### src/rtl/dti_apb_pkg.sv
// Shared definitions for the peripheral-segment APB bus: the APB initiator state
// encoding and the default per-transfer watchdog limit.
package dti_apb_pkg;

  localparam int unsigned APB_TIMEOUT_DEFAULT = 255;

  typedef enum logic [1:0] {
    IDLE   = 2'd0,
    SETUP  = 2'd1,
    ACCESS = 2'd2,
    RESP   = 2'd3
  } apb_master_state_e;

endpackage

### src/rtl/apb_master.sv
// APB3 initiator: turns one valid/ready request into an APB setup/access transfer
// and returns read data / error through a held response, with a per-transfer watchdog.
module apb_master
  import dti_apb_pkg::*;
#(
  parameter int unsigned APB_ADDR_WIDTH = 32,
  parameter int unsigned APB_DATA_WIDTH = 32,
  parameter int unsigned TIMEOUT_CYCLES = APB_TIMEOUT_DEFAULT
) (
  input  logic                      apb_pclk,
  input  logic                      apb_preset,
  input  logic                      req_valid,
  output logic                      req_ready,
  input  logic [APB_ADDR_WIDTH-1:0] req_addr,
  input  logic                      req_write,
  input  logic [APB_DATA_WIDTH-1:0] req_wdata,
  output logic                      rsp_valid,
  input  logic                      rsp_ready,
  output logic [APB_DATA_WIDTH-1:0] rsp_rdata,
  output logic                      rsp_err,
  output logic [APB_ADDR_WIDTH-1:0] apb_paddr,
  output logic                      apb_pwrite,
  output logic [APB_DATA_WIDTH-1:0] apb_pwdata,
  output logic                      apb_psel,
  output logic                      apb_penable,
  input  logic                      apb_pready,
  input  logic [APB_DATA_WIDTH-1:0] apb_prdata,
  input  logic                      apb_pslverr
);

  localparam int unsigned CNT_W_RAW = $clog2(TIMEOUT_CYCLES + 1);
  localparam int unsigned CNT_W     = (CNT_W_RAW == 0) ? 1 : CNT_W_RAW;
  localparam bit          WDOG_EN   = (TIMEOUT_CYCLES != 0);
  localparam logic [CNT_W-1:0] CNT_LAST =
    (TIMEOUT_CYCLES == 0) ? '0 : CNT_W'(TIMEOUT_CYCLES - 1);

  apb_master_state_e state, state_nxt;
  logic [CNT_W-1:0]  wait_cnt;
  logic              abort;

  always_ff @(posedge apb_pclk or posedge apb_preset) begin
    if (apb_preset) begin
      state <= IDLE;
    end else begin
      state <= state_nxt;
    end
  end

  // Handshake outputs are decoded from state alone so no input reaches them combinationally.
  always_comb begin
    state_nxt   = state;
    req_ready   = 1'b0;
    apb_psel    = 1'b0;
    apb_penable = 1'b0;
    rsp_valid   = 1'b0;
    abort       = 1'b0;
    case (state)
      IDLE: begin
        req_ready = 1'b1;
        if (req_valid) state_nxt = SETUP;
      end
      SETUP: begin
        apb_psel  = 1'b1;
        state_nxt = ACCESS;
      end
      ACCESS: begin
        apb_psel    = 1'b1;
        apb_penable = 1'b1;
        if (apb_pready) begin
          state_nxt = RESP;
        end else if (WDOG_EN && (wait_cnt == CNT_LAST)) begin
          abort     = 1'b1;
          state_nxt = RESP;
        end
      end
      RESP: begin
        rsp_valid = 1'b1;
        if (rsp_ready) state_nxt = IDLE;
      end
      default: state_nxt = IDLE;
    endcase
  end

  // A late pready wins over the watchdog because it is tested first.
  always_ff @(posedge apb_pclk or posedge apb_preset) begin
    if (apb_preset) begin
      apb_paddr  <= '0;
      apb_pwrite <= 1'b0;
      apb_pwdata <= '0;
      rsp_rdata  <= '0;
      rsp_err    <= 1'b0;
      wait_cnt   <= '0;
    end else begin
      case (state)
        IDLE: begin
          if (req_valid) begin
            apb_paddr  <= req_addr;
            apb_pwrite <= req_write;
            apb_pwdata <= req_wdata;
            wait_cnt   <= '0;
          end
        end
        ACCESS: begin
          if (apb_pready) begin
            rsp_err   <= apb_pslverr;
            rsp_rdata <= apb_pwrite ? '0 : apb_prdata;
          end else if (abort) begin
            rsp_err   <= 1'b1;
            rsp_rdata <= '0;
          end else begin
            wait_cnt <= wait_cnt + 1'b1;
          end
        end
        default: ;
      endcase
    end
  end

endmodule

### config.mk
export PLATFORM = ihp-sg13g2
export DESIGN_NAME = apb_master
export DESIGN_NICKNAME = d
export VERILOG_FILES = /design/src/rtl/dti_apb_pkg.sv /design/src/rtl/apb_master.sv
export SDC_FILE = /design/constraint.sdc
export NUM_CORES = 1
export LEC_CHECK = 0
export BUFFER_PORTS_ARGS = -buffer_cell sg13g2_buf_2
export CAP_MARGIN = 20
export CORE_AREA = 24 24 114 205
export CTS_BUF_LIST = sg13g2_buf_16
export DETAILED_ROUTE_END_ITERATION = 10
export DIE_AREA = 0 0 138 229
export GPL_ROUTABILITY_DRIVEN = 0
export PLACE_DENSITY = 0.85
export SLEW_MARGIN = 40
export SYNTH_ARGS = -nofsm -noshare
export SYNTH_HDL_FRONTEND = slang
export SYNTH_SLANG_ARGS = --single-unit
### constraint.sdc
create_clock -name apb_pclk -period 5.15 [get_ports apb_pclk]
set_input_delay 0.515 -clock apb_pclk [delete_from_list [all_inputs] [get_ports apb_pclk]]
set_output_delay 0.515 -clock apb_pclk [all_outputs]
set_load 0.01 [all_outputs]
-- Word-level counts from Yosys, hierarchy flattened
Cells that the tools add are included.
W data, S select, Z words.
- output and inout port bits: 102
- bits of input ports: 103
- flip-flop bits (word level): 108
- add/sub/neg operators: 1
- reduce and logical (&&, ||, !) cells: 8
- equal/unequal tests: 9
- multiplexer cells: 21
- operator list (kind ; number):
    $mux W32 ; 3
    $mux W8 ; 3
    $pmux W8 S2 ; 1
    $mux W1 ; 9
    $add A8 B1 Y8 const B ; 1
    $eq A8 B8 Y1 const B ; 1
    $mux W2 ; 4
    $ne A2 B2 Y1 const B ; 4
    $pmux W2 S4 ; 1
    $eq A2 B2 Y1 const B ; 2
    $reduce_and A2 Y1 ; 2
    $reduce_and A4 Y1 ; 1
    $reduce_bool A2 Y1 ; 2
    $ne A3 B3 Y1 const B ; 1
    $reduce_and A3 Y1 ; 1
    $eq A2 B1 Y1 const B ; 1
    $logic_not A2 Y1 ; 1
    $reduce_or A2 Y1 ; 1

-- Logic depth before layout (Yosys ltp)
Gate-level depths: netlist (run 1).
- word-level depth: 7
- depth in mapped cells: 6
- mapped depth without buffers: 5

-- Worst setup path after synthesis (run 1)
Ideal clock, no wire load.
- path kind: input to register
- start point: input port req_valid
- end point: register apb_pwdata[2]
- data required time: 5.028 ns
- arrival time: 1.157 ns
- cell stages on the path: 5
- path buffers: 3
- setup time: 0.122 ns
- slack: 3.871 ns
- path through: and2_1 buf_1 buf_2 buf_2 mux2_1
- longest elaborated chain between the ends: 1
- ends and longest elaborated chain (element ; line ; RTL):
    start, declared ; apb_master.sv:12 ; input logic req_valid,
    $reduce_and A2 Y1 (no line) ; - ;
    end signal, assigned ; apb_master.sv:99 ; apb_pwdata <= req_wdata;
    end, declared ; apb_master.sv:23 ; output logic [APB_DATA_WIDTH-1:0] apb_pwdata,
No other way between the ends.
A chain may end at the register's enable or synchronous reset.

-- Final worst setup path (run 1)
- start point: register wait_cnt[2]
- end point: register rsp_rdata[25]
- longest elaborated chain between the ends: 6
- ends and longest elaborated chain (element ; line ; RTL):
    start, declared ; apb_master.sv:38 ; logic [CNT_W-1:0] wait_cnt;
    start signal, assigned ; apb_master.sv:111 ; wait_cnt <= wait_cnt + 1'b1;
    $eq A8 B8 Y1 ; apb_master.sv:71 ; end else if (WDOG_EN && (wait_cnt == CNT_LAST)) begin
    $mux W1 ; apb_master.sv:71 ;
    $mux W1 ; apb_master.sv:69 ; if (apb_pready) begin
    $mux W1 ; apb_master.sv:57 ; case (state)
    $reduce_bool A2 Y1 (no line) ; - ;
    $reduce_and A2 Y1 (no line) ; - ;
    end signal, assigned ; apb_master.sv:106 ; rsp_rdata <= apb_pwrite ? '0 : apb_prdata;
    end, declared ; apb_master.sv:19 ; output logic [APB_DATA_WIDTH-1:0] rsp_rdata,
No other way between the ends.

==> results of run 1 <==
-- cell usage after synthesis (3+ instances only) --
master,n
dfrbpq_1,108
mux2_1,98
and2_1,36
buf_1,10
inv_1,8
nor2_1,8
a21o_1,5
nor4_1,4
buf_8,3
nand2_1,3
nand3_1,3
nor3_1,3
xnor2_1,3
-- path summary, 6_finish.rpt --
path,from,to,cells past startpoint
max,wait_cnt[2]$_DFFE_PP0P_,rsp_rdata[25]$_DFFE_PP0P_,6
min,rsp_err$_DFFE_PP0P_,rsp_err$_DFFE_PP0P_,2
max reg2reg,wait_cnt[2]$_DFFE_PP0P_,rsp_rdata[25]$_DFFE_PP0P_,6
min reg2reg,rsp_err$_DFFE_PP0P_,rsp_err$_DFFE_PP0P_,2
max in group asynchronous,apb_preset,apb_pwdata[2]$_DFFE_PP0P_,6
min in group asynchronous,apb_preset,apb_pwdata[17]$_DFFE_PP0P_,2
-- flip-flops by register name, indices dropped and copies added (netlist names) --
| signal | flops |
|---|---|
| apb_paddr | 32 |
| apb_pwdata | 32 |
| rsp_rdata | 32 |
| wait_cnt | 8 |
| state | 2 |
| apb_pwrite | 1 |
| rsp_err | 1 |
-- power by group --
part / internal, mW / total [mW] / switching, mW
logic: 0.478 / 0.841 / 0.363
registers: 1.66 / 1.80 / 0.145
clock network: 0.479 / 0.706 / 0.227
total: 2.62 / 3.35 / 0.736
-- layout make-up --
cell class	instances	area (um2)	area share, %
multi-input combinational	180	2605	24.04
inverter	8	43.55	0.4018
timing repair buffer	239	2105	19.42
clock buffer	17	771.1	7.115
sequential	108	5291	48.82
clock inverter	4	21.77	0.2009
-- critical path: stages (launching register included) --
cell and delay [ns]:
dfrbpq_1 0.22, and4_1 0.22, nand4_1 0.34, a21oi_2 0.26, buf_1 0.21, buf_1 0.24, mux2_1 0.21
-- layer usage --
metal,vias up,share of wire (%),GRT usage (%)
Metal5,-,0,0
Metal4,0,1.4,0
Metal2,1456,56,22.26
Metal3,32,42,12.15
Metal1,1652,-,-
-- cells by family after synthesis --
family	synth area share, %
compound gates	1.500
xor+xnor	0.7167
buf+inv	2.531
flops	65.31
mux	22.44
simple gates	7.503
==> impl_results.md, run 1 <==
* Critical path type: reg2reg
* Run status: finished with violations
* Worst reg-to-reg setup slack at roughly 3.3 ns
* Number of warnings reported in the yosys synthesis log at 1
* Violated checks: fanout limit
* Avg Vias per Cell at between 5 and 6
* Post-layout nets at 657
* Remaining antenna violation count at 0
* Iteration-0 DRC Markers at approximately 200
* Critical Path RT at 5.24 ns
* Final max-slew violation count at 0
* Power density over the cells at around 310 nW/um2
* Via count of the first global-routing pass at about 3500
* Most frequent cells in the layout: buf_2, dfrbpq_1, mux2_1
* Most common cell after layout, fill and taps aside: buf_2
* Number of optimization iterations in the first detailed-route pass at 4
* Initial core utilization at between 50% and 60%
* Mean instance size in the synthesized netlist at approximately 26 um2
* Arrival time of data at the critical path endpoint at roughly 1.9 ns
* Amount of wire on Metal3 after detailed routing at 7.983 mm
* Max rail drop VDD at ~3.4 mV
* Unrepaired setup endpoints after global routing: false
* Max Buffers Root-to-Sink at 2
* Final non-filler cell total at between 500 and 600
* Number of hold-slack violations in the final timing report at 0
* Finish-stage setup viols at 0
* Post-detail-place hpwl at ~16 mm
* Vertical extent of the die at roughly 230 um
* Post-Syn Nets at about 410
* Primary FF master, synth: dfrbpq_1
* Dpl cells at approximately 540
* Lkg Pwr at 415.0 nW
* Vias at between 3000 and 4000
* Max-fanout violation count at 1
* Number of buffers added on ports at a little over 200
* Overall Global Routing Usage at 8.275%
* FF+latch count, synth at 108
* Placement row count at 47
* FMAX at roughly 550 MHz
* Number of buffers inserted for hold repair after clock tree synthesis at 0
* Setup clock skew after layout at 0.004108 ns
* Type of element capturing the critical path: flop
* Cell area reported after detailed placement at roughly 10000 um2
* Metal4 wirelength from detailed routing at around 270 um
* Tightest Pin Transition at roughly 0.36 ns
* Sequential area share after synthesis at about two thirds
* Maximum Capacitance Violations at 0
* Num ports at 205
* Wire length per cell at 34.11 um
* Final antenna diode count at 0
* Die width at ~140 um
* Placeable core region at around 16000 um2
* Critical Path Source Type: flop
* Total routed wire length on the Metal2 layer at 10.71 mm
* Total Negative Setup Slacks at 0 ns
* Post-place setup slack at 3.205 ns
* Number of fillers in the final layout at about 690
* Final instance area at about 11000 um2
* Max transition margin at 85.70%
* TritonCTS buffer count at 17
* Total Routed Length at around 19 mm
* Max FO, Critical Path at 8
* Pin count of the biggest net entering global routing at 17
* Grt total ovfl at 0
* Total power at around 3.4 mW
* Clock Tree Root: buf_16
* Well tap count at 0
* CTS sink cnt at roughly 110
* Die area at approximately 32000 um2
* Count of mapped cells out of synthesis at about 310
* Synth area leaders: dfrbpq_1, mux2_1, and2_1
* Post-synth top area cell: dfrbpq_1
* Area growth from synthesis to final layout at 33.77%
* Final-layout worst hold slack at 0.2918 ns
* Clk Latency, worst-skew pair at around 0.21 ns
* Number of different library cells in the post-synthesis netlist at 25
* Antenna violations before repair at 0
* Number of resized instances in the post-cts repair step at 0
* Post-CTS setup-driven buffer insertion count at 0
* Post-route worst setup slack at around 3.3 ns
* Final clock period utilization by the worst path at around 36%
* Class of the worst hold path: reg2reg
* Post-synth top area share at roughly 65%
* Ratio of cells with drive above 1 in the final layout at 40.29%
* Utilization after layout at 67.96%
* Number of remaining DRC errors at 0
* First-pass GRT wire length at ~28 mm
* CTS clock-pin slew for the worst setup and hold paths at roughly 0.03 ns
* Synthesized cell area at roughly 8000 um2
* CTS H-tree lvls at 4
* CTS tree: built
* Time the final worst path needs with I/O delays and setup at 1.829 ns
Note: power is estimated with default switching activity, not from simulation.
==> run 2: changes to the inputs <==
- ABC_AREA: unset -> 1
- CORE_AREA: 24 24 114 205 -> 24 24 116 210
- DIE_AREA: 0 0 138 229 -> 0 0 140 234
- PLACE_DENSITY: 0.85 -> 0.81
- clock period: 5.15 -> 1.7 ns (I/O delays scaled with it)
==> run 2 against run 1 <==
The run still ends with fanout limit unresolved. Register-to-register slack worse by 2.8 ns. Via count up 11%. Largest cell class unchanged. Non-clock buffer count up 19. Maximum frequency up 50%. Worst setup slack worse by 2.8 ns. Largest power group unchanged. Cell count up 12%.
==> impl_results.md, run 2 <==
* Setup clock skew after layout at 0.02217 ns (+0.01806 ns)
* Post-synth top area share at 65.90% (+0.59 points)
* Number of resized instances in the post-cts repair step at 0 (unchanged)
* Placement row count at 48 (+2.1%)
* Mean instance size in the synthesized netlist at 22.24 um2 (-15%)
* Max transition margin at 87.47% (+1.8 points)
* Vertical extent of the die at 234 um (+2.2%)
* Class of the worst hold path: in2reg
* CTS clock-pin slew for the worst setup and hold paths at 0.03 ns (about the same)
* Final max-slew violation count at 0 (unchanged)
* Time the final worst path needs with I/O delays and setup at 1.217 ns (-0.6115 ns)
* Ratio of cells with drive above 1 in the final layout at 37.04% (-3.3 points)
* Die area at 32760 um2 (+3.7%)
* Post-Syn Nets at 464 (+12%)
* Tightest Pin Transition at 0.3142 ns (-0.04440 ns)
* Pin count of the biggest net entering global routing at 17 (unchanged)
* Max rail drop VDD at 8.991 mV (+160%)
* Total Negative Setup Slacks at 0 ns (unchanged)
* Beginning of the worst hold path: apb_prdata[16]
* Iteration-0 DRC Markers at 167 (-17%)
* Most common cell after layout, fill and taps aside: buf_2
* Biggest regs: apb_paddr x32, apb_pwdata x32, rsp_rdata x32
* Post-layout nets at 722 (+9.9%)
* First-pass GRT wire length at 29.19 mm (+4.9%)
* CTS H-tree lvls at 4 (unchanged)
* Number of buffers inserted for hold repair after clock tree synthesis at 0 (unchanged)
* Lkg Pwr at 456.6 nW (+10%)
* Via count of the first global-routing pass at 3735 (+6.6%)
* Overall Global Routing Usage at 8.343% (+0.069 points)
* Count of mapped cells out of synthesis at 361 (+16%)
* Initial core utilization at 48.27% (-2.5 points)
* Wire length per cell at 32.12 um (-5.8%)
* FF+latch count, synth at 108 (unchanged)
* Critical path type: reg2reg
* Ranking of synthesized cells by instance count: dfrbpq_1, nand2_1, mux2_1
* Grt total ovfl at 0 (unchanged)
* Antenna violations before repair at 0 (unchanged)
* Placeable core region at 16630 um2 (+4.3%)
* CTS sink cnt at 108 (unchanged)
* Num ports at 205 (unchanged)
* Number of warnings reported in the yosys synthesis log at 1 (unchanged)
* Final non-filler cell total at 621 (+12%)
* Library cell with the highest instance count after synthesis: dfrbpq_1
* Cell area reported after detailed placement at 10080 um2 (+0.33%)
* Type of element capturing the critical path: flop
* Avg Vias per Cell at 5.594 (-0.94%)
* Max FO, Critical Path at 7 (-1)
* Run status: finished with violations
* Critical Path Source Type: flop
* Number of remaining DRC errors at 0 (unchanged)
* Total Routed Length at 19.95 mm (+5.2%)
* Post-route worst setup slack at 0.4827 ns (-2.839 ns)
* Area growth from synthesis to final layout at 35.39%
* Number of optimization iterations in the first detailed-route pass at 4 (unchanged)
* Remaining antenna violation count at 0 (unchanged)
* Number of buffers added on ports at 204 (unchanged)
* Final antenna diode count at 0 (unchanged)
* Post-synth top area cell: dfrbpq_1
* Unrepaired setup endpoints after global routing: false
* Sequential area share after synthesis at 65.90% (+0.59 points)
* TritonCTS buffer count at 17 (unchanged)
* Maximum Capacitance Violations at 0 (unchanged)
* Most frequent cells in the layout: buf_2, dfrbpq_1, nand2_1
* Number of hold-slack violations in the final timing report at 0 (unchanged)
* Number of different library cells in the post-synthesis netlist at 20 (-20%)
* Clk Latency, worst-skew pair at 0.22 ns (about the same)
* CTS tree: built
* Post-CTS setup-driven buffer insertion count at 0 (unchanged)
* Power density over the cells at 933.0 nW/um2 (+200%)
* Post-detail-place hpwl at 16.59 mm (+3.7%)
* Primary FF master, synth: dfrbpq_1
* Synth area leaders: dfrbpq_1, mux2_1, nand2_1
* Final clock period utilization by the worst path at 71.61% (+36 points)
* Final instance area at 10870 um2 (+0.30%)
* Max Buffers Root-to-Sink at 2 (unchanged)
* Die width at 140 um (+1.4%)
* Finish-stage setup viols at 0 (unchanged)
* R2R Path Start: state[0]$_DFFE_PP0P_
* Vias at 3474 (+11%)
* Violated checks: fanout limit
* Arrival time of data at the critical path endpoint at 1.30 ns (-0.62 ns)
* Clock Tree Root: buf_16
* Critical Path RT at 1.79 ns (-3.45 ns)
* Worst setup path start: state[0]$_DFFE_PP0P_
* Synthesized cell area at 8029 um2 (-0.90%)
* Post-place setup slack at 0.4698 ns (-2.735 ns)
* Max-fanout violation count at 1 (unchanged)
* FMAX at 821.5 MHz (+50%)
* Dpl cells at 600 (+12%)
* Well tap count at 0 (unchanged)
==> run 2: final timing paths <==
path                                         endpoint  slack (ns)  cells past startpoint
min in group asynchronous  apb_pwdata[26]$_DFFE_PP0P_        0.19                      2
setup / recovery            apb_paddr[28]$_DFFE_PP0P_        0.48                      5
setup reg to reg            apb_paddr[28]$_DFFE_PP0P_        0.48                      5
hold reg to reg             rsp_rdata[19]$_DFFE_PP0P_        0.29                      2
max in group asynchronous   apb_paddr[28]$_DFFE_PP0P_        0.98                      4
hold / removal              rsp_rdata[16]$_DFFE_PP0P_        0.13                      3
==> run 2: report_power, final <==
group | total (mW) | switching, mW | internal [mW]
sequential | 5.40 | 0.391 | 5.01
clock | 2.14 | 0.688 | 1.45
combinational | 2.61 | 1.27 | 1.34
==> run 2: per-stage QoR <==
stage	hold WS [ns]	total power, mW	util [%]
after floorplan	0.2789	6.692	-
after global placement	0.2789	7.946	60.58
after detailed placement	0.2821	8.042	60.58
after CTS	0.1090	10.23	65.35
after global routing	0.05435	10.61	65.35
final	0.1261	10.14	65.35
==> run 2: critical path, cell delays in order (launching register included) <==
cell	delay, ns
dfrbpq_1	0.21
nor2_1	0.10
nand2_1	0.21
buf_1	0.21
buf_1	0.19
mux2_1	0.18
==> run 2: final cells by class <==
cell class | instances | area, um2
clock buffers | 17 | 771.1
flip-flops and latches | 108 | 5291
fillers | 744 | 5764
repair buffers | 258 | 2255
inverters | 9 | 50.80
clock inverters | 4 | 21.77
multi-input cells | 225 | 2480
==> run 2: cells by family after synthesis <==
kind of cell	count (synthesis)	share of synthesized area, %
DFF	108	65.90
buffers and inverters	28	3.209
xor gates and xnor gates	4	0.7232
AOI/OAI and AO/OA	36	4.068
muxes	65	14.69
and+or+nand+nor	120	11.41
==> run 2: routing by layer <==
metal	share of wire, %	GRT usage (%)	wire length, um	vias up
Metal4	1.9	0.08451	382	0
Metal5	0	0	0	-
Metal3	43	12.53	8612	54
Metal2	55	21.80	10950	1608
Metal1	-	-	-	1812
==> run 3: changes to the inputs <==
- CORE_AREA: 24 24 116 210 -> 24 24 121 220
- DIE_AREA: 0 0 140 234 -> 0 0 145 244
- PLACE_DENSITY: 0.81 -> 0.77
- clock period: 1.7 -> 1.1 ns (I/O delays scaled with it)
==> run 3 against run 2 <==
The flow still finishes with violations (fanout limit). Sequential power increased by 54%. Non-clock buffer count up 6. Cell count grew 0.97%. Hold slack got worse by 0.056 ns. Sequential share of layout area down 0.97 points. Critical path depth is 1 higher. Critical endpoint is now wait_cnt[0]$_DFFE_PP0P_.
==> impl_results.md, run 3 (synthesis gave the netlist of run 2 again) <==
* Run status: finished with violations
* Violated checks: fanout limit
* Total routed wire length on the Metal2 layer at 9.849 mm (-10%)
* Total Routed Length at 19.56 mm (-1.9%)
* Number of hold-slack violations in the final timing report at 0 (unchanged)
* Total Negative Setup Slacks at 0 ns (unchanged)
* Max transition margin at 90.55% (+3.1 points)
* Fraction of power spent switching nets at 22.98% (-0.21 points)
* Initial core utilization at 42.95% (-5.3 points)
* Utilization after layout at 59.45% (-5.9 points)
* Final max-slew violation count at 0 (unchanged)
* Maximum Capacitance Violations at 0 (unchanged)
* Area growth from synthesis to final layout at 38.42%
* Post-detail-place hpwl at 16.35 mm (-1.4%)
* Max FO, Critical Path at 5 (-2)
* Final-layout worst hold slack at 0.07053 ns (-0.05561 ns)
* Die width at 145 um (+3.6%)
* Critical path, cell by cell: nor2b_2, buf_1, inv_1, nor2_1, nor2_1, a21oi_1
* CTS clock-pin slew for the worst setup and hold paths at 0.03 ns (about the same)
* Metal4 wirelength from detailed routing at 190 um (-50%)
* Critical Path Source Type: flop
* Proportion of power drawn by the clock network at 21.0% (about the same)
* Arrival time of data at the critical path endpoint at 1.13 ns (-0.17 ns)
* Die area at 35380 um2 (+8.0%)
* Final antenna diode count at 0 (unchanged)
* Wire length per cell at 31.20 um (-2.9%)
* Post-place setup slack at 0.01825 ns (-0.4515 ns)
* Finish-stage setup viols at 0 (unchanged)
* Lkg Pwr at 572.0 nW (+25%)
* Logic pwr share at 26.4% (+0.7 points)
* Placeable core region at 18690 um2 (+12%)
* Clk Latency, worst-skew pair at 0.22 ns (about the same)
* CTS tree: built
* Grt total ovfl at 0 (unchanged)
* Max Buffers Root-to-Sink at 2 (unchanged)
* CTS sink cnt at 108 (unchanged)
* Remaining antenna violation count at 0 (unchanged)
* Final clock period utilization by the worst path at 94.38% (+23 points)
* Most frequent cells in the layout: buf_2, dfrbpq_1, nand2_1
* Critical Path RT at 1.19 ns (-0.60 ns)
* Number of remaining DRC errors at 0 (unchanged)
* Avg Vias per Cell at 5.614 (+0.35%)
* Number of fillers in the final layout at 916 (+23%)
* Post-layout nets at 728 (+0.83%)
* Type of element capturing the critical path: flop
* Ratio of cells with drive above 1 in the final layout at 41.79% (+4.7 points)
* Number of optimization iterations in the first detailed-route pass at 4 (unchanged)
* Sequential power share at 52.6% (-0.6 points)
* Tightest Pin Transition at 0.2369 ns (-0.07725 ns)
* Cell type with the highest occurrence count on the critical path: nor2_1
* Max-fanout violation count at 1 (unchanged)
* Via count of the first global-routing pass at 3813 (+2.1%)
* CTS H-tree lvls at 4 (unchanged)
* Crit path largest cell delay at 0.21 ns (about the same)
* Number of buffers added on ports at 204 (unchanged)
* Placement row count at 51 (+6.3%)
* Overall Global Routing Usage at 7.580% (-0.76 points)
* Biggest regs: apb_paddr x32, apb_pwdata x32, rsp_rdata x32
* Switching component of the power at 3.646 mW (+55%)
* Iteration-0 DRC Markers at 178 (+6.6%)
* FMAX at 963.2 MHz (+17%)
* Class of the worst hold path: in2reg
* Clock Tree Root: buf_16
* Setup clock skew after layout at 0.006086 ns (-0.01608 ns)
* Power density over the cells at 1428 nW/um2 (+53%)
* Num ports at 205 (unchanged)
* Time the final worst path needs with I/O delays and setup at 1.038 ns (-0.1791 ns)
* Max rail drop VDD at 8.850 mV (-1.6%)
* Cell-internal power at 12.22 mW (+57%)
* TritonCTS buffer count at 17 (unchanged)
* Pin count of the biggest net entering global routing at 17 (unchanged)
* Well tap count at 0 (unchanged)
* Antenna violations before repair at 0 (unchanged)
* Highest-delay cell along the critical path: dfrbpq_1
* Amount of wire on Metal3 after detailed routing at 9.519 mm (+11%)
* Unrepaired setup endpoints after global routing: false
* Most common cell after layout, fill and taps aside: buf_2
* Post-route worst setup slack at 0.06180 ns (-0.4209 ns)
* Total power at 15.87 mW (+56%)
* First-pass GRT wire length at 28.97 mm (-0.76%)
* Vertical extent of the die at 244 um (+4.3%)
* Number of buffers inserted for hold repair after clock tree synthesis at 0 (unchanged)
* Vias at 3520 (+1.3%)
* Critical path type: reg2reg
[run 3: changes by cell type in the layout (fill, tap and decap cells not counted), moves of 5 or more]
cell / delta
buf_8: +7
buf_1: -15
buf_4: +5
dfrbpq_2: +6
buf_2: +9
dfrbpq_1: -6
[run 3: repair_timing]
action / in CTS / in global routing
setup buffers: 0 / 3
resized for setup: 0 / 13
setup endpoints to repair: 0 / 56
[run 3: power by group through the flow]
stage	Combinational [mW]	Sequential [mW]	Clock, mW
5_1_grt	4.55	8.49	3.53
3_5_place_dp	4.23	8.38	0
3_3_place_gp	4.12	8.32	0
6_report	4.19	8.34	3.33
2_1_floorplan	1.74	8.60	0
4_1_cts	4.23	8.35	3.39
[run 3: area by class of cell]
type	instances	area [um2]	area share, %
clock buffers	17	771.1	6.939
clock inverters	4	21.77	0.1959
inverters	9	54.43	0.4898
multi-input cells	225	2498	22.48
flip-flops and latches	108	5302	47.71
repair buffers	264	2466	22.19
[run 3: critical path, delay by kind of cell, from the launching register on]
kind / cells / cell delay [ns]
buf+inv: 2 / 0.21
compound gates: 1 / 0.07
simple gates: 3 / 0.43
flops: 1 / 0.21
[run 3: routing by layer]
| metal | up-vias | share of wire [%] | GRT usage [%] |
|---|---|---|---|
| Metal1 | 1812 | - | - |
| Metal2 | 1649 | 50 | 18.56 |
| Metal3 | 57 | 49 | 12.49 |
| Metal4 | 2 | 0.97 | 0 |
| Metal5 | - | 0.015 | 0 |
[run 3: worst paths after layout]
check | startpoint | end | slack, ns | cells past startpoint
max | state[1]$_DFFE_PP0P_ | wait_cnt[0]$_DFFE_PP0P_ | 0.06 | 6
min | apb_prdata[0] | rsp_rdata[0]$_DFFE_PP0P_ | 0.07 | 3
max reg2reg | state[1]$_DFFE_PP0P_ | wait_cnt[0]$_DFFE_PP0P_ | 0.06 | 6
min reg2reg | rsp_err$_DFFE_PP0P_ | rsp_err$_DFFE_PP0P_ | 0.29 | 2
max in group asynchronous | apb_preset | wait_cnt[4]$_DFFE_PP0P_ | 0.50 | 4
min in group asynchronous | apb_preset | rsp_rdata[3]$_DFFE_PP0P_ | 0.23 | 3
[run 3: metrics by stage]
step / cell area, um2 / instances
2_1_floorplan: 8034 / 361
3_3_place_gp: 10250 / 603
3_5_place_dp: 10250 / 603
4_1_cts: 11040 / 624
5_1_grt: 11110 / 627
6_report: 11110 / 627
